`config.mk`:
```
export PLATFORM = ihp-sg13g2
export DESIGN_NAME = fir4_inverse
export DESIGN_NICKNAME = d
export VERILOG_FILES = /design/src/rtl/fir4_pkg.sv /design/src/rtl/fir4inv_hist.sv /design/src/rtl/fir4_inverse.sv
export SDC_FILE = /design/constraint.sdc
export NUM_CORES = 1
export LEC_CHECK = 0
export BUFFER_PORTS_ARGS = -buffer_cell sg13g2_buf_4
export CELL_PAD_IN_SITES_DETAIL_PLACEMENT = 1
export CELL_PAD_IN_SITES_GLOBAL_PLACEMENT = 1
export CORE_MARGIN = 24
export CORE_UTILIZATION = 49
export CTS_CLUSTER_SIZE = 5
export DETAILED_ROUTE_END_ITERATION = 6
export GPL_TIMING_DRIVEN = 0
export PLACE_DENSITY_LB_ADDON = 0.1
export RECOVER_POWER = 25
export SLEW_MARGIN = 20
export SYNTH_ARGS = -nofsm -noshare
export SYNTH_HDL_FRONTEND = slang
export SYNTH_HIERARCHICAL = 1
export SYNTH_SLANG_ARGS = --single-unit
```
`constraint.sdc`:
```
create_clock -name clk -period 4.1 [get_ports clk]
set_input_delay 0.82 -clock clk [delete_from_list [all_inputs] [get_ports clk]]
set_output_delay 0.82 -clock clk [all_outputs]
set_load 0.02 [all_outputs]
```
`src/rtl/fir4_pkg.sv`:
```
// ============================================================================
// Module      : fir4_pkg
// Description : Shared types, widths and helpers for the 4-tap FIR inverter.
// Revision    : 1.0 - initial release
// ============================================================================
`default_nettype none

package fir4_pkg;

    typedef enum logic [0:0] {
        RUN   = 1'b0,
        FAULT = 1'b1
    } state_t;

    localparam int DEF_W = 16;
    localparam int DW    = DEF_W + 4;

    // Moving-sum width: four w-bit terms need two extra bits.
    function automatic int sum_w(input int w);
        return w + 2;
    endfunction

    // Datapath width: sum width plus sign and headroom for the h3 add.
    function automatic int dp_w(input int w);
        return w + 4;
    endfunction

endpackage

`default_nettype wire

```
`src/rtl/fir4inv_hist.sv`:
```
// ============================================================================
// Module      : fir4inv_hist
// Description : 4-deep shift register of recovered samples, exposing the oldest.
// Revision    : 1.0 - initial release
// ============================================================================
`default_nettype none

module fir4inv_hist #(
    parameter int W = 16
) (
    input  logic         clk,
    input  logic         reset,
    input  logic         clr,
    input  logic         shift,
    input  logic [W-1:0] din,
    output logic [W-1:0] h_oldest
);

    logic [W-1:0] hist_q [4];
    logic [W-1:0] hist_d [4];

    always_comb begin
        for (int i = 0; i < 4; i++) begin
            hist_d[i] = hist_q[i];
        end
        if (clr) begin
            for (int i = 0; i < 4; i++) begin
                hist_d[i] = '0;
            end
        end else if (shift) begin
            hist_d[0] = din;
            for (int i = 1; i < 4; i++) begin
                hist_d[i] = hist_q[i-1];
            end
        end
    end

    always_ff @(posedge clk) begin
        if (reset) begin
            for (int i = 0; i < 4; i++) begin
                hist_q[i] <= '0;
            end
        end else begin
            for (int i = 0; i < 4; i++) begin
                hist_q[i] <= hist_d[i];
            end
        end
    end

    assign h_oldest = hist_q[3];

endmodule

`default_nettype wire

```
`src/rtl/fir4_inverse.sv`:
```
// ============================================================================
// Module      : fir4_inverse
// Description : Recovers w-bit samples from a 4-tap moving sum, flags faults.
// Revision    : 1.0 - initial release
// ============================================================================
`default_nettype none

module fir4_inverse
    import fir4_pkg::*;
#(
    parameter int W  = 16,
    parameter int CW = 8
) (
    input  logic                clk,
    input  logic                reset,
    input  logic                in_valid,
    input  logic [W+1:0]        s_in,
    input  logic                resync,
    output logic                out_valid,
    output logic [W-1:0]        a_out,
    output logic                err,
    output logic [CW-1:0]       err_count
);

    localparam int            c_SW  = sum_w(W);
    localparam int            c_DW  = dp_w(W);
    localparam logic [CW-1:0] c_ONE = {{(CW-1){1'b0}}, 1'b1};

    state_t            state_q, state_d;
    logic [c_SW-1:0]   s_prev_q, s_prev_d;
    logic [W-1:0]      a_out_q, a_out_d;
    logic              out_valid_q, out_valid_d;
    logic              err_q, err_d;
    logic [CW-1:0]     err_count_q, err_count_d;

    logic [W-1:0]      w_h3;
    logic [c_DW-1:0]   w_diff;
    logic              w_legal;
    logic              w_shift;

    // Two's-complement wrap in c_DW bits yields the signed result directly.
    assign w_diff  = {2'b00, s_in} - {2'b00, s_prev_q} + {4'b0000, w_h3};
    assign w_legal = (w_diff[c_DW-1:W] == '0);

    always_comb begin
        state_d     = state_q;
        s_prev_d    = s_prev_q;
        a_out_d     = a_out_q;
        out_valid_d = 1'b0;
        err_d       = err_q;
        err_count_d = err_count_q;
        w_shift     = 1'b0;

        if (resync) begin
            state_d  = RUN;
            s_prev_d = '0;
            err_d    = 1'b0;
        end else if (state_q == RUN && in_valid) begin
            if (w_legal) begin
                s_prev_d    = s_in;
                a_out_d     = w_diff[W-1:0];
                out_valid_d = 1'b1;
                w_shift     = 1'b1;
            end else begin
                state_d = FAULT;
                err_d   = 1'b1;
                if (err_count_q != {CW{1'b1}}) begin
                    err_count_d = err_count_q + c_ONE;
                end
            end
        end
    end

    always_ff @(posedge clk) begin
        if (reset) begin
            state_q     <= RUN;
            s_prev_q    <= '0;
            a_out_q     <= '0;
            out_valid_q <= 1'b0;
            err_q       <= 1'b0;
            err_count_q <= '0;
        end else begin
            state_q     <= state_d;
            s_prev_q    <= s_prev_d;
            a_out_q     <= a_out_d;
            out_valid_q <= out_valid_d;
            err_q       <= err_d;
            err_count_q <= err_count_d;
        end
    end

    fir4inv_hist #(
        .W (W)
    ) u_hist (
        .clk      (clk),
        .reset    (reset),
        .clr      (resync),
        .shift    (w_shift),
        .din      (w_diff[W-1:0]),
        .h_oldest (w_h3)
    );

    assign out_valid = out_valid_q;
    assign a_out     = a_out_q;
    assign err       = err_q;
    assign err_count = err_count_q;

endmodule

`default_nettype wire

```
==> impl_metrics.tcl, run 1 <==
set metrics [dict create \
    status "finished, violations left" \
    violated_checks "fanout limit" \
    finalPower_mw 2.60 \
    ctsHoldBuffers 0 \
    final_setup_viols 0 \
    final_net_count 1100 \
    antenna_found_initial 0 \
    grt_start_max_net_pins 17 \
    synth.area.mux_share_pct 1.00 \
    avgSynthCellArea_sq_um 15.0 \
    mostFrequentLayoutCell "nand2_1" \
    fin_crit_share_pct 96.1 \
    n_tap_cell 0 \
    achievable-frequency_ghz 0.254 \
    place.port_buffers 42 \
    worst_skew_pair.late_latency_ps 300 \
    die_w_um 209 \
    dr_total_vias 6229 \
    tritoncts "done" \
    routed_wirelength_mm 27.5 \
    globalRoute.busiestLayer "Metal2" \
    cts.htree.levels 4 \
    largest_family_of_logic_cells_by_synthesized_area "simple AND/OR/NAND/NOR gates" \
    grtUsagemetal2_pct 21.6 \
    area_of_the_core_sq_mm 0.0248 \
    cp_max_fo 8 \
    period_minus_slack_ps 3940 \
    fanout_violations 1 \
    cts.reportedPaths.clkPinSlew_ps 30 \
    hpwlAfterDp_mm 21.3 \
    complex_gate_fraction_of_the_synthesized_area_pct 18.2 \
    total_switching_power_mw 0.465 \
    ys_ff_latch 108 \
    worst_ir_drop_vdd_mv 4.65 \
    design.portCount 48 \
    num_antenna_cells 0 \
    synthSimpleGateAreaFrac_pct 28.8 \
    comb_power_share_pct 9.5 \
    detail_route.wirelength.metal2_mm 15.3 \
    post_syn_instances 846 \
    clockPowerShare_pct 34.6 \
    global_route_wire_length_before_repair_mm 42.8 \
    hp-class "register to register" \
    switching_share_pct 17.9 \
    number_of_sinks_on_the_clock_net 108 \
    ctsLongestPathBuffers 2 \
    globalRouteTotalUtil_pct 8.49 \
    cpPeakStageDelay_ps 220 \
    groute.layer.metal4.usage_pct 0 \
    crit_top_cell "buf_2" \
    route.detailed.vias_per_inst 5.77 \
    wl_per_cell_um 25.4 \
    yosys.area_share.xor_xnor_pct 4.25 \
    crit_path_top_delay_cell "a221oi_1" \
    initial_standard_cell_utilization_of_the_core_pct 50.9 \
    power.density_mw_per_mm2 170 \
    critical_path.startpoint_type "input port" \
    setup.worst_path.end_class "register" \
    final.setup.tns_ps 0 \
    number_of_global_route_vias_before_repair 6580 \
    synth_sequential_area_ratio_pct 41.8 \
    metal3_length_mm 11.7 \
    crit_type "input port to register" \
    cts-buffers-inserted 17 \
    worst_pin_slew_ps 364 \
    hold_viol 0 \
    grt_overflow_total 0 \
    p_leak_nw 566 \
    finalMaxSlewViolations 0 \
    place.gp.congestion 0.500 \
    area_growth_pct 20.4 \
    final_antenna_net_count 0 \
    drcViolationCount 0 \
    number_of_warnings_issued_by_yosys 4 \
    post_synth_num_cell_types 35 \
    crit_arrival_ps 4120 \
    power.sequential.fraction_pct 55.9 \
    post_synth_instance_area_sq_mm 0.0127 \
    global_route.usage.metal3_pct 13.3 \
    clockRootBuffer "buf_8" \
    max_slew_margin_pct 85.5 \
    drtPass1Iterations 4 \
    drt_iter0_markers 281 \
    layout_common_cells "nand2_1, dfrbpq_1, tiehi" \
    chipHeight_um 209 \
    worst_clock_skew_ps 5.31 \
    critPathRequiredTime_ps 4280 \
    layout-drive-gt1-share_pct 15.1 \
    p_int_mw 2.13 \
    detailroute.wirelength.metal4_um 560 \
    number_of_max_cap_violations 0 \
    core.rowCount 41 \
    floorplan.die_area_sq_mm 0.0435 \
]
## metrics by stage
| stage | setup slack, ps | utilization [%] | area (sq um) | hold slack [ps] | cells |
|---|---|---|---|---|---|
| floorplan | 688 | - | 13400 | 272 | 952 |
| global placement | 50.9 | 56.5 | 14000 | 290 | 994 |
| detailed placement | -711 | 57.6 | 14300 | 296 | 1034 |
| CTS | 2.48 | 61.2 | 15200 | 300 | 1065 |
| global route | -52.4 | 61.3 | 15200 | 312 | 1080 |
| finish | 162 | 61.3 | 15200 | 297 | 1080 |
## state kept, by name, summed over array words and instances (netlist names)
register / cells
err_count: 8
a_out: 16
s_prev_q: 18
u_hist/hist_q: 64
err: 1
out_valid: 1
## repair_timing
action                     4_1_cts  5_1_grt
setup endpoints to repair       64       80
pin swaps                        7       16
setup buffers                   10       15
gates cloned                     0        0
gates resized for setup         11       28
## final timing paths
path / slack, ps / from / depth (start not counted) / endpoint
max reg2reg: 510 / s_prev_q[0] / 28 / u_hist/hist_q[0][7]
min reg2reg: 300 / a_out[0] / 2 / a_out[0]
max: 160 / s_in[1] / 29 / u_hist/hist_q[0][7]
min: 300 / a_out[0] / 2 / a_out[0]
## Yosys cell counts
cell type,number,area [sq um]
a21o_1,15,191
a21oi_1,37,336
a21oi_2,63,914
a221oi_1,18,261
a22oi_1,10,108
and2_1,13,118
and2_2,1,10.9
and3_1,10,127
and4_1,4,58.1
buf_1,19,138
buf_2,20,181
buf_4,3,43.5
buf_8,10,236
dfrbpq_1,108,5290
inv_1,25,136
mux2_1,7,127
nand2_1,123,893
nand2_2,2,21.8
nand2b_1,97,880
nand3_1,43,390
nand3b_1,2,25.4
nand4_1,9,98.0
nor2_1,35,254
nor2b_1,38,345
nor2b_2,1,12.7
nor3_1,20,181
nor4_1,3,32.7
nor4_2,2,43.5
o21ai_1,54,490
or2_1,10,90.7
or3_1,4,50.8
or4_1,1,14.5
tiehi,2,14.5
xnor2_1,29,421
xor2_1,8,116
## kinds of logic after synthesis
| logic type | count (synthesis) |
|---|---|
| AO/OA/AOI/OAI | 197 |
| XOR/XNOR | 37 |
| buffers and inverters | 77 |
| flip-flops | 108 |
| multiplexers | 7 |
| other | 2 |
| AND/OR/NAND/NOR | 418 |
## critical path, delay by kind of cell
family          cells  cell delay, ps
simple gates        6             710
mux                 1             120
compound gates      8            1110
buf+inv            14            1350
## layout make-up
| type | count | area [sq um] |
|---|---|---|
| Timing Repair Buffer | 107 | 1010 |
| Sequential cell | 108 | 5290 |
| Tie cell | 108 | 784 |
| Inverter | 25 | 138 |
| Clock inverter | 4 | 21.8 |
| Buffer | 52 | 601 |
| Fill cell | 1728 | 9610 |
| Clock buffer | 17 | 749 |
| Multi-Input combinational cell | 659 | 6640 |
## power groups by stage
| stage | clock (mW) | sequential (mW) | combinational [mW] |
|---|---|---|---|
| floorplan | 0 | 1.47 | 0.156 |
| global placement | 0 | 1.47 | 0.223 |
| detailed placement | 0 | 1.47 | 0.237 |
| CTS | 0.916 | 1.45 | 0.242 |
| global route | 0.952 | 1.45 | 0.272 |
| finish | 0.899 | 1.45 | 0.246 |
## layer usage
layer / vias up / part of all wire, %
Metal3: 79 / 42
Metal5: - / 0
Metal4: 0 / 2.0
Metal2: 2830 / 56
Metal1: 3320 / -
Power figures use the tool's default switching activity.
==> run 2: changes to the inputs <==
--- a/config.mk
+++ b/config.mk
@@ -10,6 +10,7 @@
 export CELL_PAD_IN_SITES_GLOBAL_PLACEMENT = 1
 export CORE_MARGIN = 24
 export CORE_UTILIZATION = 49
+export CTS_BUF_LIST = sg13g2_buf_16
 export CTS_CLUSTER_SIZE = 5
 export DETAILED_ROUTE_END_ITERATION = 6
 export GPL_TIMING_DRIVEN = 0
==> run 2 against run 1 <==
Effect of this change:
- the run still ends with fanout limit unresolved
- hold slack got worse by 2.9 ps
- final cell count barely moved
- highest routed layer unchanged
- maximum frequency increased by 0.33%
- combinational power about the same
- critical endpoint is now u_hist/hist_q[3][10]
- critical path depth is the same
- wire length decreased by 0.63%
- first-iteration DRC count up 17%
- flip-flop and latch count did not move
- largest power group unchanged
- register-to-register slack better by 80 ps
==> impl_metrics.tcl, run 2 (synthesis results as in run 1) <==
set metrics [dict create \
    status "finished, violations left" \
    violated_checks "fanout limit" \
    cpPeakStageDelay_ps 220 \
    number_of_global_route_vias_before_repair 6578 \
    initial_standard_cell_utilization_of_the_core_pct 50.9 \
    setup.worst_path.end_class "register" \
    final_setup_viols 0 \
    crit_path_top_delay_cell "a221oi_1" \
    ff2ff_setup_slack_ps 590 \
    cts.reportedPaths.clkPinSlew_ps 30 \
    ctsLongestPathBuffers 2 \
    final_net_count 1099 \
    global_route_wire_length_before_repair_mm 43.0 \
    mostFrequentLayoutCell "nand2_1" \
    final_critical_path_setup_slack_ps 174 \
    fanout_violations 1 \
    die_w_um 209 \
    chipHeight_um 209 \
    finalPower_mw 2.62 \
    power.sequential.fraction_pct 55.6 \
    total_switching_power_mw 0.467 \
    instances_no_fill 1079 \
    final_antenna_net_count 0 \
    drcViolationCount 0 \
    largest_register "u_hist/hist_q" \
    power.density_mw_per_mm2 171 \
    worst_ir_drop_vdd_mv 5.08 \
    crit_arrival_ps 4010 \
    numPlacedInstances 1034 \
    area_of_the_core_sq_mm 0.0248 \
    design.portCount 48 \
    drt_iter0_markers 330 \
    place.gp.congestion 0.500 \
    drtPass1Iterations 5 \
    fillCellCount 1723 \
    fin_crit_share_pct 95.7 \
    timing.critical_path.max_delay_family "buffers and inverters" \
    place.port_buffers 42 \
    metal3_length_mm 11.6 \
    area_growth_pct 20.7 \
    hold_viol 0 \
    antenna_found_initial 0 \
    tritoncts "done" \
    detail_route.wirelength.metal2_mm 15.1 \
    worst_pin_slew_ps 361 \
    crit_path_buffers_inverters 14 \
    core.rowCount 41 \
    switching_share_pct 17.9 \
    multi_input_comb_area_sq_mm 0.00663 \
    final-seq-area_sq_mm 0.00529 \
    clockPowerShare_pct 35.0 \
    globalRouteTotalUtil_pct 8.51 \
    largest_register_ffs 64 \
    cp_max_fo 8 \
    dr_total_vias 6270 \
    p_leak_nw 565 \
    num_antenna_cells 0 \
    n_tap_cell 0 \
    crit_type "input port to register" \
    critical_path.startpoint_type "input port" \
    worst_clock_skew_ps 6.21 \
    achievable-frequency_ghz 0.255 \
    comb_power_share_pct 9.4 \
    number_of_sinks_on_the_clock_net 108 \
    floorplan.die_area_sq_mm 0.0435 \
    period_minus_slack_ps 3930 \
    hp-class "register to register" \
    worst_skew_pair.late_latency_ps 220 \
    max_slew_margin_pct 85.6 \
    route.detailed.vias_per_inst 5.81 \
    detailroute.wirelength.metal4_um 580 \
    number_of_max_cap_violations 0 \
    cts-buffers-inserted 17 \
    clockRootBuffer "buf_16" \
    critPathRequiredTime_ps 4190 \
    grt_start_max_net_pins 17 \
    grt_overflow_total 0 \
    p_int_mw 2.15 \
    post-place-ws_ps -711 \
    layout-drive-gt1-share_pct 15.0 \
    final.setup.tns_ps 0 \
    finalMaxSlewViolations 0 \
    hpwlAfterDp_mm 21.3 \
    wl_per_cell_um 25.3 \
    routed_wirelength_mm 27.3 \
    cts.htree.levels 4 \
    layout_common_cells "nand2_1, dfrbpq_1, tiehi" \
]
==> run 2: worst paths after layout <==
kind                    start                    to  cells past startpoint
setup / recovery      s_in[1]  u_hist/hist_q[3][10]                     29
hold / removal       a_out[0]              a_out[0]                      2
setup reg to reg  s_prev_q[0]  u_hist/hist_q[3][10]                     28
hold reg to reg      a_out[0]              a_out[0]                      2
==> run 2: repair_timing <==
item                       in CTS  in global routing
hold buffers                    0                  0
pin swaps                       8                 15
setup buffers                  12                 12
resized for setup              14                 31
setup endpoints to repair      64                 80
==> run 2: per-stage QoR <==
step | utilization, % | hold slack [ps] | cell area, sq um
floorplan | - | 272 | 13400
global placement | 56.5 | 290 | 14000
detailed placement | 57.6 | 296 | 14300
CTS | 61.3 | 297 | 15200
global route | 61.5 | 311 | 15300
finish | 61.5 | 294 | 15300
==> run 2: layout make-up <==
class / instances / share of cell area, %
buffer: 52 / 4.00
tie: 108 / 5.13
sequential: 108 / 34.6
multi-input combinational: 659 / 43.4
timing repair buffer: 106 / 6.71
clock buffer: 17 / 5.05
inverter: 25 / 0.903
clock inverter: 4 / 0.143
==> run 2: worst reg2reg max path: cells and delay by family (launching register included) <==
kind	cells	stage delay, ps
AO/OA/AOI/OAI	9	1200
flip-flops	1	210
XOR/XNOR	1	90
AND/OR/NAND/NOR	5	610
buffers and inverters	13	1270
==> run 2: metal layers <==
| metal | vias up | share of wire [%] | global-route usage [%] |
|---|---|---|---|
| Metal5 | - | 0 | 0 |
| Metal4 | 0 | 2.1 | 0 |
| Metal3 | 93 | 43 | 13.3 |
| Metal2 | 2860 | 55 | 21.7 |
| Metal1 | 3317 | - | - |
==> run 2: power groups by stage <==
stage / registers [mW] / logic (mW) / clock network (mW)
2_1_floorplan: 1.47 / 0.156 / 0
3_3_place_gp: 1.47 / 0.223 / 0
3_5_place_dp: 1.47 / 0.237 / 0
4_1_cts: 1.45 / 0.243 / 0.929
5_1_grt: 1.45 / 0.273 / 0.963
6_report: 1.45 / 0.247 / 0.915
==> run 3: changes to the inputs <==
--- a/config.mk
+++ b/config.mk
@@ -5,11 +5,12 @@
 export SDC_FILE = /design/constraint.sdc
 export NUM_CORES = 1
 export LEC_CHECK = 0
+export ABC_AREA = 1
 export BUFFER_PORTS_ARGS = -buffer_cell sg13g2_buf_4
 export CELL_PAD_IN_SITES_DETAIL_PLACEMENT = 1
 export CELL_PAD_IN_SITES_GLOBAL_PLACEMENT = 1
 export CORE_MARGIN = 24
-export CORE_UTILIZATION = 49
+export CORE_UTILIZATION = 40
 export CTS_BUF_LIST = sg13g2_buf_16
 export CTS_CLUSTER_SIZE = 5
 export DETAILED_ROUTE_END_ITERATION = 6
==> run 3 against run 2 <==
Effect of this change:
- maximum frequency is 3.6% higher
- first-iteration DRC count is 42% lower
- sequential share of layout area is 0.46 points lower
- largest power group unchanged
- non-clock buffer count is 44 lower
- wire length is 11% lower
- the run still ends with fanout limit unresolved
- combinational power is 28% higher
- critical path type unchanged
==> impl_metrics.tcl, run 3 <==
set metrics [dict create \
    drtPass1Iterations 4 \
    critPathRequiredTime_ps 4210 \
    initial_standard_cell_utilization_of_the_core_pct 40.8 \
    instances_no_fill 1113 \
    crit_arrival_ps 3890 \
    post_syn_instances 904 \
    ctsLongestPathBuffers 2 \
    clockRootBuffer "buf_16" \
    routed_wirelength_mm 24.3 \
    worst_ir_drop_vdd_mv 7.09 \
    p_leak_nw 1030 \
    num_antenna_cells 0 \
    status "finished, violations left" \
    fin_crit_share_pct 92.4 \
    hold-path-cell-count 2 \
    synth_sequential_area_ratio_pct 40.4 \
    design.portCount 48 \
    hpwlAfterDp_mm 19.9 \
    drt_iter0_markers 191 \
    largest_register_ffs 64 \
    cp_max_fo 8 \
    tritoncts "done" \
    fanout_violations 1 \
    number_of_global_route_vias_before_repair 6041 \
    post_synth_most_frequent_cells "nand2_2, nand2_1, inv_1" \
    number_of_warnings_issued_by_yosys 4 \
    comb_power_share_pct 11.7 \
    antenna_found_initial 0 \
    worst_skew_pair.late_latency_ps 230 \
    final_net_count 1133 \
    post_synth_num_cell_types 29 \
    global_route_wire_length_before_repair_mm 38.8 \
    finalMaxSlewViolations 0 \
    switching_share_pct 18.8 \
    grt_start_max_net_pins 17 \
    post_synth_instance_area_sq_mm 0.0131 \
    die_w_um 229 \
    postSynth.topFlopCell "dfrbpq_1" \
    n_tap_cell 0 \
    rr_startpoint "s_prev_q[1]" \
    ctsHoldBuffers 0 \
    number_of_sinks_on_the_clock_net 108 \
    area_of_the_core_sq_mm 0.0321 \
    r2r_end "u_hist/hist_q[1][9]" \
    ff2ff_setup_slack_ps 740 \
    layout_common_cells "nand2_2, inv_1, nand2_1" \
    grt_overflow_total 0 \
    worstRegToRegCells 35 \
    crit_top_cell "nand2_2" \
    chipHeight_um 229 \
    cpPeakStageDelay_ps 180 \
    cts-buffers-inserted 17 \
    cts.htree.levels 4 \
    avgSynthCellArea_sq_um 14.5 \
    synthMostInstantiatedCell "nand2_2" \
    number_of_max_cap_violations 0 \
    area_growth_pct 18.1 \
    ys_ff_latch 108 \
    floorplan.die_area_sq_mm 0.0525 \
    worst_clock_skew_ps 14.6 \
    layout.core_utilization_pct 48.2 \
    cts.reportedPaths.clkPinSlew_ps 30 \
    violated_checks "fanout limit" \
    route.detailed.vias_per_inst 4.83 \
    wl_per_cell_um 21.8 \
    hold_viol 0 \
    synth_largest_area_cell "dfrbpq_1" \
    place.gp.congestion 0.489 \
    hp-class "register to register" \
    clockPowerShare_pct 34.2 \
    place.port_buffers 47 \
    power.density_mw_per_mm2 175 \
    min_to "err_count[3]" \
    crit_path_top_delay_cell "xor2_1" \
    achievable-frequency_ghz 0.264 \
    drcViolationCount 0 \
    p_int_mw 2.20 \
    core.rowCount 47 \
    period_minus_slack_ps 3790 \
    total_switching_power_mw 0.509 \
    critical_path.startpoint_type "input port" \
    layout-drive-gt1-share_pct 28.9 \
    max_slew_margin_pct 77.1 \
    power.sequential.fraction_pct 54.1 \
    globalRouteTotalUtil_pct 6.51 \
    numPlacedInstances 1089 \
    largest_register "u_hist/hist_q" \
    worst_pin_slew_ps 575 \
    final_setup_viols 0 \
    area_fraction_of_the_dominant_cell_type_after_synthesis_pct 40.4 \
    setup.worst_path.end_class "register" \
    post_synth_main_area_contributors "dfrbpq_1, nand2_2, nand2_1" \
    final_antenna_net_count 0 \
    crit_type "input port to register" \
    dr_total_vias 5371 \
    hold_start "err_count[3]" \
    fillCellCount 2305 \
    mostFrequentLayoutCell "nand2_2" \
]
run 3: cell count changes after synthesis, moves of 25 or more:
cell / change
nor2b_2: +60
nand2_2: +153
a21oi_2: -61
nand2b_1: -75
nor2_1: +25
inv_1: +110
o21ai_1: -35
run 3: area by class of cell:
type / instances / area, sq um / share of cell area, %
Inverter: 139 / 775 / 5.00
Timing Repair Buffer: 82 / 818 / 5.29
Clock inverter: 4 / 21.8 / 0.141
Clock buffer: 17 / 771 / 4.98
Buffer: 32 / 884 / 5.71
Multi-Input combinational cell: 623 / 6140 / 39.6
Tie cell: 108 / 784 / 5.06
Sequential cell: 108 / 5290 / 34.2
run 3: worst max-delay path by stage:
stage,from,end
global route,s_in[1],u_hist/hist_q[1][9]
detailed placement,s_in[1],u_hist/hist_q[2][11]
CTS,s_in[2],u_hist/hist_q[1][1]
finish,s_in[2],u_hist/hist_q[1][9]
global placement,s_in[2],u_hist/hist_q[3][5]
floorplan,s_in[2],u_hist/hist_q[2][14]
run 3: worst max-delay path, delay by kind of cell:
kind | cells | cell delay, ps
buffers and inverters | 7 | 760
XOR/XNOR | 2 | 350
AND/OR/NAND/NOR | 23 | 1850
AO/OA/AOI/OAI | 1 | 90
run 3: metrics by stage:
step	setup slack, ps	setup TNS (ps)	total power, mW	cell area, sq um	hold WS [ps]
final	312	0	2.71	15500	295
after global routing	-24.7	-131	2.81	15500	314
after CTS	32.0	0	2.74	15600	301
after detailed placement	-841	-46710	1.80	14800	292
after global placement	300	0	1.79	14600	290
after floorplan	905	0	1.71	13900	277
run 3: kinds of logic after synthesis:
| kind of cell | Yosys count | synth area share (%) |
|---|---|---|
| and+or+nand+nor | 518 | 37.8 |
| AOI/OAI and AO/OA | 66 | 4.74 |
| xor gates and xnor gates | 39 | 4.32 |
| DFF | 108 | 40.4 |
| other | 2 | 0.111 |
| buffers and inverters | 171 | 12.7 |
run 3: what timing repair did:
action	CTS	global route
gates resized for setup	5	16
pin swaps	1	1
setup buffers	1	2
endpoints found under the setup margin	62	55
run 3: power by group through the flow:
stage	clock network [mW]	registers, mW	logic (mW)
6_report	0.927	1.47	0.317
2_1_floorplan	0	1.48	0.228
4_1_cts	0.953	1.47	0.324
3_5_place_dp	0	1.48	0.323
3_3_place_gp	0	1.48	0.312
5_1_grt	0.992	1.47	0.354
run 3: per-layer routing:
metal | wire length (um) | share of wire (%) | vias up | global-route usage [%]
Metal3 | 11300 | 46 | 6 | 10.8
Metal2 | 13000 | 53 | 2257 | 15.7
Metal4 | 21 | 0.086 | 0 | 0
Metal5 | 0 | 0 | - | 0
Metal1 | - | - | 3108 | -
